==> config.mk <==
export PLATFORM = asap7
export DESIGN_NAME = fir_filter_param_flat
export DESIGN_NICKNAME = d
export VERILOG_FILES = /design/src/rtl/fir_filter_param_if.sv /design/src/rtl/fir_filter_param.sv /design/src/flat_wrapper.sv
export SDC_FILE = /design/constraint.sdc
export NUM_CORES = 1
export LEC_CHECK = 0
export ABC_AREA = 1
export BUFFER_PORTS_ARGS = -buffer_cell BUFx2_ASAP7_75t_R
export CORE_ASPECT_RATIO = 0.6
export CORE_MARGIN = 2
export CORE_UTILIZATION = 30
export CORNER = BC
export DETAILED_ROUTE_END_ITERATION = 12
export PLACE_DENSITY = 0.48
export SKIP_CTS_REPAIR_TIMING = 1
export SLEW_MARGIN = 10
export SYNTH_ARGS = -nofsm -noshare
export SYNTH_HDL_FRONTEND = slang
export SYNTH_SLANG_ARGS = --single-unit
==> constraint.sdc <==
# times in ps, capacitances in fF
create_clock -name clk -period 380 [get_ports clk]
set_input_delay 57 -clock clk [delete_from_list [all_inputs] [get_ports clk]]
set_output_delay 57 -clock clk [all_outputs]
set_load 5 [all_outputs]
==> src/rtl/fir_filter_param_if.sv <==
// Stream and coefficient-load signals of fir_filter_param, bundled for the
// filter (slave) and the block that feeds it and consumes its results (master).
interface fir_filter_param_if #(
  parameter int DATA_W = 4,
  parameter int COEF_W = 4,
  parameter int OUT_W  = 8
);
  // Handshake: in_valid marks in_data as a new sample for exactly one cycle.
  // There is no ready in either direction: the filter takes a sample on every
  // cycle in_valid is high, and the consumer must accept y on every cycle
  // out_valid is high.
  logic              in_valid;
  logic [DATA_W-1:0] in_data;
  logic              coef_wr;
  logic [3:0]        coef_addr;
  logic [COEF_W-1:0] coef_data;
  logic              out_valid;
  logic [OUT_W-1:0]  y;
  logic              sat_flag;

  modport master (
    output in_valid, in_data, coef_wr, coef_addr, coef_data,
    input  out_valid, y, sat_flag
  );

  modport slave (
    input  in_valid, in_data, coef_wr, coef_addr, coef_data,
    output out_valid, y, sat_flag
  );
endinterface

==> src/rtl/fir_filter_param.sv <==
// Streaming direct-form FIR filter: TAPS-deep delay line, writable coefficients,
// registered products then registered sum. Define FIR_SAT_EN to saturate y.
module fir_filter_param #(
  parameter int DATA_W = 4,
  parameter int COEF_W = 4,
  parameter int TAPS   = 3,
  parameter int OUT_W  = 8
) (
  input logic               clk,
  input logic               reset,
  fir_filter_param_if.slave bus
);

  localparam int P_W = DATA_W + COEF_W;
  localparam int S_W = P_W + $clog2(TAPS);
`ifdef FIR_SAT_EN
  localparam int ACC_W = S_W;
`else
  // Wrapping output only needs the low OUT_W bits, and sums are exact modulo 2^OUT_W.
  localparam int ACC_W = OUT_W;
`endif

  logic [DATA_W-1:0] x_q    [1:TAPS-1];
  logic [COEF_W-1:0] h_q    [TAPS];
  logic [P_W-1:0]    prod_q [TAPS];
  logic              v1_q;
  logic              out_valid_q;
  logic [OUT_W-1:0]  y_q;
  logic              sat_q;

  logic [ACC_W-1:0]  sum;
  logic [OUT_W-1:0]  y_next;
  logic              sat_next;

  always_comb begin
    sum = '0;
    for (int i = 0; i < TAPS; i++) begin
      sum = sum + ACC_W'(prod_q[i]);
    end
  end

`ifdef FIR_SAT_EN
  generate
    if (ACC_W > OUT_W) begin : g_ovf
      always_comb begin
        y_next   = sum[OUT_W-1:0];
        sat_next = 1'b0;
        if (|sum[ACC_W-1:OUT_W]) begin
          y_next   = '1;
          sat_next = 1'b1;
        end
      end
    end else begin : g_fit
      always_comb begin
        y_next   = sum;
        sat_next = 1'b0;
      end
    end
  endgenerate
`else
  assign y_next   = sum;
  assign sat_next = 1'b0;
`endif

  always_ff @(posedge clk or negedge reset) begin
    if (!reset) begin
      for (int i = 1; i < TAPS; i++) x_q[i] <= '0;
      for (int i = 0; i < TAPS; i++) begin
        h_q[i]    <= '0;
        prod_q[i] <= '0;
      end
      v1_q        <= 1'b0;
      out_valid_q <= 1'b0;
      y_q         <= '0;
      sat_q       <= 1'b0;
    end else begin
      v1_q <= bus.in_valid;
      // Products read h_q before any same-edge coefficient write lands.
      if (bus.in_valid) begin
        prod_q[0] <= P_W'(bus.in_data) * P_W'(h_q[0]);
        for (int i = 1; i < TAPS; i++) begin
          prod_q[i] <= P_W'(x_q[i]) * P_W'(h_q[i]);
        end
        x_q[1] <= bus.in_data;
        for (int i = 2; i < TAPS; i++) begin
          x_q[i] <= x_q[i-1];
        end
      end
      for (int i = 0; i < TAPS; i++) begin
        if (bus.coef_wr && bus.coef_addr == 4'(i)) h_q[i] <= bus.coef_data;
      end
      out_valid_q <= v1_q;
      if (v1_q) begin
        y_q   <= y_next;
        sat_q <= sat_next;
      end
    end
  end

  assign bus.out_valid = out_valid_q;
  assign bus.y         = y_q;
  assign bus.sat_flag  = sat_q;

endmodule

==> src/flat_wrapper.sv <==
// flat-port wrapper written by rule: the top's interface ports become plain ports
module fir_filter_param_flat 
#(
  parameter int DATA_W = 4,
  parameter int COEF_W = 4,
  parameter int TAPS   = 3,
  parameter int OUT_W  = 8
)
  (clk, reset, bus_in_valid, bus_in_data, bus_coef_wr, bus_coef_addr, bus_coef_data, bus_out_valid, bus_y, bus_sat_flag);
  fir_filter_param_if #(.DATA_W(DATA_W), .COEF_W(COEF_W), .OUT_W(OUT_W)) bus_i ();
  input logic clk;
  input logic reset;
  input wire logic [$bits(bus_i.in_valid)-1:0] bus_in_valid;
  input wire logic [$bits(bus_i.in_data)-1:0] bus_in_data;
  input wire logic [$bits(bus_i.coef_wr)-1:0] bus_coef_wr;
  input wire logic [$bits(bus_i.coef_addr)-1:0] bus_coef_addr;
  input wire logic [$bits(bus_i.coef_data)-1:0] bus_coef_data;
  output wire logic [$bits(bus_i.out_valid)-1:0] bus_out_valid;
  output wire logic [$bits(bus_i.y)-1:0] bus_y;
  output wire logic [$bits(bus_i.sat_flag)-1:0] bus_sat_flag;
  assign bus_i.in_valid = bus_in_valid;
  assign bus_i.in_data = bus_in_data;
  assign bus_i.coef_wr = bus_coef_wr;
  assign bus_i.coef_addr = bus_coef_addr;
  assign bus_i.coef_data = bus_coef_data;
  assign bus_out_valid = bus_i.out_valid;
  assign bus_y = bus_i.y;
  assign bus_sat_flag = bus_i.sat_flag;
  fir_filter_param #(.DATA_W(DATA_W), .COEF_W(COEF_W), .TAPS(TAPS), .OUT_W(OUT_W)) u_core (.clk(clk), .reset(reset), .bus(bus_i));
endmodule
== Yosys cells after proc, flatten, opt, wreduce, memory -nomap -nowiden ==
Index checks and enable logic that the tools add are counted.
Word-level totals
  flip-flop bits (word level): 54
  input port bits: 16
  output and inout port bits: 10
Cells by class
  add/subtract/negate cells: 2
  multiply operators: 3
  equal/unequal tests: 2
  reductions and logical operators: 4
Operator list (count)
  multiplier 4 x 4 -> 8 bit: 3
  adder 8 bit: 2
  == test 4 x 1 -> 1 bit, second input constant: 1
  == test 4 x 2 -> 1 bit, second input constant: 1
  zero test 4 bit: 1
  logical AND 1 bit: 3

== Longest topological paths before layout ==
Gate-level depths: netlist of run 1.
  word-level depth: 2
  gate-level depth with buffers: 14

== Worst setup path before layout of run 1 ==
No wires, ideal clock.
  path type: input-to-reg
  start: input port bus_in_data[1]
  end: register u_core.prod_q[23] (netlist bit)
  setup time: 15.0 ps
  data arrival time: 281.3 ps
  required time: 365.0 ps
  setup slack: 83.7 ps
  cell stages on the path: 12
  path buffers: 1
  path through: BUFx6f > NAND2x1 > NAND2x1 > NAND2x1 > XOR2x2 > FAx1 > INVx1 > AND3x1 > INVx1 > MAJx2 > OR3x1 > AOI21x1
On the way
  longest elaborated chain between the ends: 1
RTL lines
  start, declared: RTL line flat_wrapper.sv:14  | input wire logic [$bits(bus_i.in_data)-1:0] bus_in_data;
  multiplier 4 x 4 -> 8 bit: RTL line fir_filter_param.sv:80  | prod_q[0] <= P_W'(bus.in_data) * P_W'(h_q[0]);
  end signal, assigned by index: RTL line fir_filter_param.sv:82  | prod_q[i] <= P_W'(x_q[i]) * P_W'(h_q[i]);
  end, declared: RTL line fir_filter_param.sv:25  | logic [P_W-1:0] prod_q [TAPS];
No other way between the ends.
A chain may end at the register's enable or synchronous reset.

== Worst setup path in the final report of run 1 ==
  start: register u_core.prod_q[17] (netlist bit)
  end: register u_core.y_q[7], in the netlist u_core.bus.y[7]
On the way
  longest elaborated chain between the ends: 2
RTL lines
  adder 8 bit (2 in a row): RTL line fir_filter_param.sv:38  | sum = sum + ACC_W'(prod_q[i]);
  end signal, assigned: RTL line fir_filter_param.sv:94  | y_q <= y_next;
  end, declared: RTL line fir_filter_param.sv:28  | logic [OUT_W-1:0] y_q;
No other way between the ends.

==> impl_metrics.yaml, run 1 <==
outcome:
  status: "finished, final reports clean"
cells_and_area:
  fin_util_pct: 33.49
  areaGrowthSynthToFinish_pct: 9.495
  drive_gt1_share_pct: 25.09
  finalNonFillerCells: 632
  antennaDiodeCount: 0
  final_common_cell: "INVx1"
  regArea_um2: 20.47
  most-common-layout-cells: "INVx1, NOR2x1, DFFASRHQNx1, TIEHIx1, NAND2x1"
  fin_nets: 584
  nFillCells: 1016
  multiInputGateArea_um2: 37.19
sta:
  worstMarginPinSlew_ps: 191.7
  period_needed_ps: 315.8
  worst_slack_ps: 64.24
  fin_tns_setup_ps: 0
  final_hold_viol_count: 0
  max_freq_ghz: 3.167
  hold_ws_ps: 24.90
  max_slew_margin_pct: 40.09
  rsz0062_at_grt: "false"
  fin_skew_ps: 3.123
  report.final.setup_viol: 0
  timing.final.crit_share_pct: 83.09
  drv_slew: 0
cts:
  clock_latency_ps: 47
  path_clk_slew_ps: 24
  cts_buffers: 5
  clock_sink_count: 54
  root_buffer: "BUFx4"
  cts_tree: "built"
  ctsLongestPathBuffers: 2
  cts.htree.levels: 2
detailed_routing:
  dr.pass1.iters: 2
  wire_per_inst_um: 1.804
  via_per_inst: 6.054
  remaining_drc_errors: 0
  drtIter0Drc: 55
  num_vias: 3826
  routed_wl_um: 1140
  antenna_left: 0
setup_path:
  crit_buf_inv: 0
  cpMaxStageDelayCell: "FAx1"
  crit_arrival_ps: 350
  path_cells: "FAx1 -> AND2x2 -> AO21x1 -> AO22x1 -> OA21x2 -> OA22x2 -> FAx1 -> XNOR2x2 -> XNOR2x2 -> AO21x1"
  path_class: "reg -> reg"
  crit_family: "compound AO/OA/AOI/OAI gates"
  crit_required_ps: 414
  max_stage_delay_ps: 63
  crit_fanout: 3
  crit_cells: 10
  cp-start-kind: "register"
  reg2regPathDepth: 10
  endpoint_kind: "register"
yosys:
  yosys_warnings: 1
  synth.distinct_cells: 38
  syn_area_um2: 63.26
  avgSynthCellArea_um2: 0.1318
  ys_seq_elements: 54
  synth_cells: 480
  yosysSeqAreaShare_pct: 32.36
  synth_flop_cell: "DFFASRHQNx1"
  ys_async_sr_fraction_pct: 100.0
placement:
  dp_hpwl_um: 934.3
  portBuffers: 24
  dp_slack_ps: 54.40
  routabilityCongestion: 0.5545
  placed_cells: 624
global_route:
  use_m3_pct: 6.682
  grt_pass1_vias: 3540
  grt_max_degree: 55
  gr-usage-all-layers_pct: 4.218
  gr-usage-m2_pct: 11.73
  overflow: 0
  grt_pass1_wl_um: 1870
  grt.busiest_layer: "M2"
  grt_util_m4_pct: 1.732
power:
  comb_power_share_pct: 64.2
  p_sw_share_pct: 43.75
  leakage_uw: 0.03693
  seqPwrFrac_pct: 26.1
  ir_worst_vdd_mv: 5.417
  internal_power_uw: 747.5
  cellPowerDensity_mw_per_mm2: 19180
  power.net_switching_uw: 581.4
  p_clk_share_pct: 9.7
floorplanning:
  coreArea_um2: 206.8
  initial_utilization_pct: 30.59
  die-area_um2: 346.8
  row_count: 41
  die_y_um: 15.25
  io_pins: 26
  die_width_um: 22.75
worst_hold_path:
  hold_class: "in -> reg"
  worstHoldPathCells: 2
run:
  drv_cap: 0
flip-flops by register name, summed over array words and instances (netlist names):
name	count
u_core.prod_q	24
u_core.h_q	12
u_core.bus.y	8
u_core.x_q	8
u_core.bus.out_valid	1
u_core.v1_q	1
cell type report:
cell class / count / area share, %
inverters: 83 / 5.578
clock buffers: 6 / 1.073
tie cells: 55 / 3.473
flip-flops and latches: 54 / 29.55
multi-input cells: 323 / 53.69
well taps: 82 / 3.452
clock inverters: 2 / 0.2736
repair buffers: 27 / 2.905
power groups by stage:
stage	Clock (uW)	Combinational [uW]	Sequential, uW
CTS	132	861	348
floorplan	0	787	337
global route	139	900	352
global placement	0	855	354
detailed placement	0	860	354
finish	129	853	347
worst reg2reg max path, stage delays in order, from the launching register on:
cell and delay, ps:
DFFASRHQNx1 53, FAx1 63, AND2x2 28, AO21x1 17, AO22x1 24, OA21x2 15
OA22x2 20, FAx1 18, XNOR2x2 31, XNOR2x2 21, AO21x1 13
per-layer routing:
layer | routed length [um] | part of all wire [%]
M4 | 75 | 6.6
M7 | 0 | 0
M6 | 0 | 0
M2 | 587 | 51
M3 | 464 | 41
M5 | 12 | 1.1
cell families after synthesis:
group | share of synthesized area (%)
buffers and inverters | 8.712
AND/OR/NAND/NOR | 25.24
other | 0.1383
XOR/XNOR | 9.611
AO/OA/AOI/OAI | 16.57
adder cells (fa/ha/maj) | 7.375
flip-flops | 32.36
final timing paths:
check                                              startpoint                          end  slack, ps
worst max-delay path            u_core.prod_q[17]$_DFFE_PN0P_  u_core.bus.y[7]$_DFFE_PN0P_         64
worst min-delay path                         bus_coef_data[0]    u_core.h_q[8]$_DFFE_PN0P_         25
worst max register to register  u_core.prod_q[17]$_DFFE_PN0P_  u_core.bus.y[7]$_DFFE_PN0P_         64
worst min register to register    u_core.bus.y[1]$_DFFE_PN0P_  u_core.bus.y[1]$_DFFE_PN0P_         39
max in group asynchronous                               reset    u_core.h_q[3]$_DFFE_PN0P_        297
min in group asynchronous                               reset  u_core.bus.y[6]$_DFFE_PN0P_         44
cell usage after synthesis, types with 4 or more instances:
| master | instances | area share (%) |
|---|---|---|
| INVx2 | 8 | 0.74 |
| AO21x1 | 32 | 4.4 |
| OA21x2 | 11 | 1.8 |
| XOR2x2 | 22 | 5.6 |
| AND3x1 | 10 | 1.4 |
| NOR2x1 | 67 | 9.3 |
| NOR2x2 | 12 | 2.8 |
| FAx1 | 19 | 6.1 |
| BUFx2 | 11 | 1.3 |
| AO22x1 | 4 | 0.83 |
| MAJx2 | 6 | 1.2 |
| XNOR2x2 | 5 | 1.3 |
| DFFASRHQNx1 | 54 | 32 |
| BUFx6f | 4 | 0.92 |
| AND2x4 | 4 | 0.92 |
| OAI21x1 | 14 | 2.6 |
| AOI21x1 | 26 | 4.8 |
| XOR2x1 | 7 | 1.9 |
| INVx1 | 72 | 5.0 |
| NAND2x1 | 34 | 4.7 |
| AND2x2 | 21 | 2.9 |
through the flow:
| step | area [um2] | power [uW] |
|---|---|---|
| floorplan | 65.58 | 1125 |
| global placement | 68.34 | 1209 |
| detailed placement | 68.34 | 1215 |
| CTS | 69.27 | 1342 |
| global route | 69.27 | 1391 |
| finish | 69.27 | 1329 |
Note: power is estimated with default switching activity, not from simulation.
==> run 2, diff against run 1 <==
Clock period 380 ps to 300 ps, I/O delays scaled along.
==> impl_metrics.yaml, run 2 (synthesis results as in run 1) <==
detailed_routing:
  wl_m3_um: 455
  drt-m2-wl_um: 608
  route.m4.wl_um: 67
  wire_per_inst_um: 1.724
  routed_wl_um: 1141
  via_per_inst: 5.849
  remaining_drc_errors: 0
  highest-signal-layer: "M5"
  num_vias: 3872
  drtIter0Drc: 69
  antenna_left: 0
  dr.pass1.iters: 2
setup_path:
  reg2regPathDepth: 10
  crit_required_ps: 334
  crit_buf_inv: 0
  path_class: "reg -> reg"
  crit_family: "compound AO/OA/AOI/OAI gates"
  crit_cells: 10
  crit_fanout: 3
  path_cells: "FAx1 -> AND2x2 -> AO21x1 -> AO22x1 -> OA21x2 -> OA22x2 -> FAx1 -> XNOR2x2 -> XNOR2x2 -> AO21x1"
  max_stage_delay_ps: 53
  cpMaxStageDelayCell: "DFFASRHQNx1"
  cp-start-kind: "register"
  endpoint_kind: "register"
  crit_arrival_ps: 327
floorplanning:
  die-area_um2: 346.8
  die_y_um: 15.25
  coreArea_um2: 206.8
  row_count: 41
  die_width_um: 22.75
  initial_utilization_pct: 30.59
  io_pins: 26
sta:
  timing.final.crit_share_pct: 97.67
  fin_tns_setup_ps: 0
  max_freq_ghz: 3.413
  report.final.setup_viol: 0
  max_slew_margin_pct: 41.67
  final_hold_viol_count: 0
  drv_slew: 0
  rsz0062_at_grt: "true"
  worst_slack_ps: 6.986
  worstMarginPinSlew_ps: 186.7
  fin_skew_ps: 3.182
  period_needed_ps: 293.0
global_route:
  grt_max_degree: 55
  overflow: 0
  grt_pass1_wl_um: 1857
  grt_pass1_vias: 3565
  gr-usage-all-layers_pct: 4.187
power:
  comb_power_share_pct: 67.0
  internal_power_uw: 972.5
  power.net_switching_uw: 735.5
  p_sw_share_pct: 43.06
  cellPowerDensity_mw_per_mm2: 23820
  leakage_uw: 0.03896
  ir_worst_vdd_mv: 6.091
  seqPwrFrac_pct: 24.9
  p_clk_share_pct: 8.2
cts:
  cts_tree: "built"
  root_buffer: "BUFx4"
  ctsLongestPathBuffers: 2
  clock_latency_ps: 46
  path_clk_slew_ps: 23
  cts_buffers: 5
  clock_sink_count: 54
  cts.htree.levels: 2
run:
  drv_cap: 0
worst_hold_path:
  worstHoldPathCells: 2
  hold_class: "in -> reg"
cells_and_area:
  fin_nets: 614
  largest-register: "u_core.prod_q"
  final_common_cell: "INVx1"
  most-common-layout-cells: "INVx1, NOR2x1, DFFASRHQNx1, TIEHIx1, NAND2x1"
  multiInputGateArea_um2: 37.19
  largest_register_ffs: 24
  fin_area_um2: 71.70
  top_regs: "u_core.prod_q x24, u_core.h_q x12"
  fin_util_pct: 34.67
  antennaDiodeCount: 0
  drive_gt1_share_pct: 28.97
  areaGrowthSynthToFinish_pct: 13.34
  nFillCells: 1017
  regArea_um2: 20.47
placement:
  routabilityCongestion: 0.5345
  dp_hpwl_um: 941.7
  portBuffers: 24
  dp_slack_ps: -1.464
  place_area_um2: 70.26
outcome:
  status: "finished, final reports clean"
-- run 2: cell types whose count changed in the layout (fill, tap and decap cells not counted), sizes merged --
cell	change
BUF	+30
-- run 2: worst paths after layout --
path	to	from	slack [ps]
worst max-delay path	u_core.bus.y[7]$_DFFE_PN0P_	u_core.prod_q[1]$_DFFE_PN0P_	7
worst min-delay path	u_core.h_q[9]$_DFFE_PN0P_	bus_coef_data[1]	13
worst max register to register	u_core.bus.y[7]$_DFFE_PN0P_	u_core.prod_q[1]$_DFFE_PN0P_	7
worst min register to register	u_core.bus.y[1]$_DFFE_PN0P_	u_core.bus.y[1]$_DFFE_PN0P_	40
max in group asynchronous	u_core.x_q[1]$_DFFE_PN0P_	reset	230
min in group asynchronous	u_core.bus.y[4]$_DFFE_PN0P_	reset	31
-- run 2: cell type report --
| type | instances | area share [%] |
|---|---|---|
| Tap cell | 82 | 3.335 |
| Timing Repair Buffer | 57 | 6.466 |
| Tie cell | 55 | 3.355 |
| Clock buffer | 6 | 0.8133 |
| Inverter | 83 | 5.388 |
| Multi-Input combinational cell | 323 | 51.87 |
| Clock inverter | 2 | 0.2237 |
| Sequential cell | 54 | 28.55 |
-- run 2: routing by layer --
layer,track usage (%),up-vias
M3,6.647,94
M2,11.82,2199
M5,0.5658,0
M1,-,1566
M4,1.608,13
M6,0,0
M7,0,-
-- run 2: metrics by stage --
stage | hold slack [ps] | total power, uW | instances
floorplan | 28.10 | 1424 | 533
global placement | 38.98 | 1555 | 646
detailed placement | 39.76 | 1562 | 646
CTS | 11.73 | 1699 | 654
global route | 10.60 | 1792 | 662
finish | 12.53 | 1708 | 662
-- run 2: power groups by stage --
stage	clock network [uW]	logic (uW)	registers, uW
CTS	143	1130	427
global route	153	1210	431
floorplan	0	997	427
detailed placement	0	1130	435
finish	139	1140	425
global placement	0	1120	434
==> run 3, diff against run 2 <==
Settings changed: CORE_UTILIZATION 30 to 50, CTS_BUF_LIST from default to BUFx8_ASAP7_75t_R, PLACE_DENSITY 0.48 to 0.7.
==> impl_metrics.yaml, run 3 (synthesis results as in run 1) <==
power:
  cellPowerDensity_mw_per_mm2: 24380
  leakage_uw: 0.03906
  ir_worst_vdd_mv: 7.171
  p_total_uw: 1735
setup_path:
  endpoint_kind: "register"
  cp-start-kind: "register"
  crit_fanout: 3
  crit_arrival_ps: 324
  rr_startpoint: "u_core.prod_q[1]$_DFFE_PN0P_"
  path_class: "reg -> reg"
  r2r_slack_ps: 2
  reg2regPathDepth: 10
  reg2reg_to: "u_core.bus.y[7]$_DFFE_PN0P_"
  crit_required_ps: 325
floorplanning:
  die-area_um2: 235.5
  io_pins: 26
  row_count: 31
  initial_utilization_pct: 52.42
  die_width_um: 18.52
  die_y_um: 12.71
  coreArea_um2: 120.7
cells_and_area:
  nFillCells: 687
  areaGrowthSynthToFinish_pct: 12.47
  most-common-layout-cells: "INVx1, NOR2x1, DFFASRHQNx1, TIEHIx1, NAND2x1"
  top_regs: "u_core.prod_q x24, u_core.h_q x12"
  fin_nets: 610
  drive_gt1_share_pct: 28.47
  antennaDiodeCount: 0
  largest_register_ffs: 24
  largest-register: "u_core.prod_q"
  final_common_cell: "INVx1"
sta:
  fin_skew_ps: 2.578
  rsz0062_at_grt: "true"
  max_slew_margin_pct: 38.96
  drv_slew: 0
  worst_slack_ps: 1.631
  final_hold_viol_count: 0
  worstMarginPinSlew_ps: 195.3
  report.final.setup_viol: 0
  timing.final.crit_share_pct: 99.46
  fin_tns_setup_ps: 0
  max_freq_ghz: 3.352
  period_needed_ps: 298.4
global_route:
  grt_util_m4_pct: 1.648
  grt.busiest_layer: "M2"
  use_m3_pct: 10.04
  overflow: 0
  grt_pass1_wl_um: 1765
  gr-usage-all-layers_pct: 5.568
  gr-usage-m2_pct: 14.74
  grt_max_degree: 55
  grt_pass1_vias: 3704
cts:
  ctsLongestPathBuffers: 2
  cts.htree.levels: 2
  clock_sink_count: 54
  cts_tree: "built"
  root_buffer: "BUFx8"
  path_clk_slew_ps: 16
  clock_latency_ps: 38
  cts_buffers: 5
detailed_routing:
  dr.pass1.iters: 3
  remaining_drc_errors: 0
  routed_wl_um: 1049
  num_vias: 4042
  wire_per_inst_um: 1.644
  drtIter0Drc: 60
  via_per_inst: 6.335
  antenna_left: 0
placement:
  portBuffers: 24
  dp_hpwl_um: 874.7
  routabilityCongestion: 0.5623
  dp_slack_ps: -1.628
worst_hold_path:
  hold_class: "in -> reg"
  holdPathEnd: "u_core.h_q[1]$_DFFE_PN0P_"
  worstHoldPathCells: 2
  min_from: "bus_coef_data[1]"
outcome:
  status: "finished, final reports clean"
run:
  drv_cap: 0
## run 3: changes by cell type in the layout (fill, tap and decap cells not counted)
cell | before | now
BUFx2 | 25 | 24
INVx2 | 8 | 10
INVx4 | 1 | 0
BUFx3 | 33 | 28
BUFx8 | 0 | 5
BUFx6f | 0 | 1
BUFx4 | 5 | 0
## run 3: power breakdown
| part | switching, uW | leakage [uW] | internal (uW) |
|---|---|---|---|
| clock | 91.1 | 0.000875 | 79.9 |
| combinational | 577 | 0.0318 | 559 |
| sequential | 67.7 | 0.00637 | 360 |
## run 3: stage by stage
stage	instances	hold WS (ps)	area, um2	util [%]
floorplan	533	28.10	65.58	-
detailed placement	618	39.06	68.98	57.16
CTS	626	20.95	70.04	58.04
finish	638	20.89	71.15	58.96
global route	638	20.27	71.15	58.96
global placement	618	38.72	68.98	57.16
## run 3: final cells by class
cell class                 instances  area, um2  share of cell area, %
tie                               55      2.406                  3.381
multi-input combinational        323      37.19                  52.27
inverter                          83      3.864                  5.430
clock buffer                       5     0.8748                  1.230
clock inverter                     3     0.1895                 0.2664
sequential                        54      20.47                  28.77
tap                               62      1.808                  2.541
timing repair buffer              53      4.345                  6.107
## run 3: worst max-delay path by stage
stage / startpoint / endpoint / slack, ps
2_1_floorplan: u_core.prod_q[9]$_DFFE_PN0P_ / u_core.bus.y[7]$_DFFE_PN0P_ / 4
3_3_place_gp: bus_in_data[1] / u_core.prod_q[20]$_DFFE_PN0P_ / 2
3_5_place_dp: u_core.prod_q[9]$_DFFE_PN0P_ / u_core.bus.y[7]$_DFFE_PN0P_ / -2
4_1_cts: u_core.prod_q[9]$_DFFE_PN0P_ / u_core.bus.y[7]$_DFFE_PN0P_ / -3
5_1_grt: u_core.prod_q[1]$_DFFE_PN0P_ / u_core.bus.y[7]$_DFFE_PN0P_ / -7
6_report: u_core.prod_q[1]$_DFFE_PN0P_ / u_core.bus.y[7]$_DFFE_PN0P_ / 2
## run 3: metal layers
layer	wire, um	vias up
M1	-	1559
M2	466	2263
M3	472	204
M4	96	16
M5	15	0
M6	0	0
M7	0	-
## run 3: worst max-delay path: stages (launching register included)
cell and delay [ps]:
DFFASRHQNx1 53, FAx1 52, AND2x2 24, AO21x1 16
AO22x1 24, OA21x2 16, OA22x2 20, FAx1 17
XNOR2x2 31, XNOR2x2 20, AO21x1 12
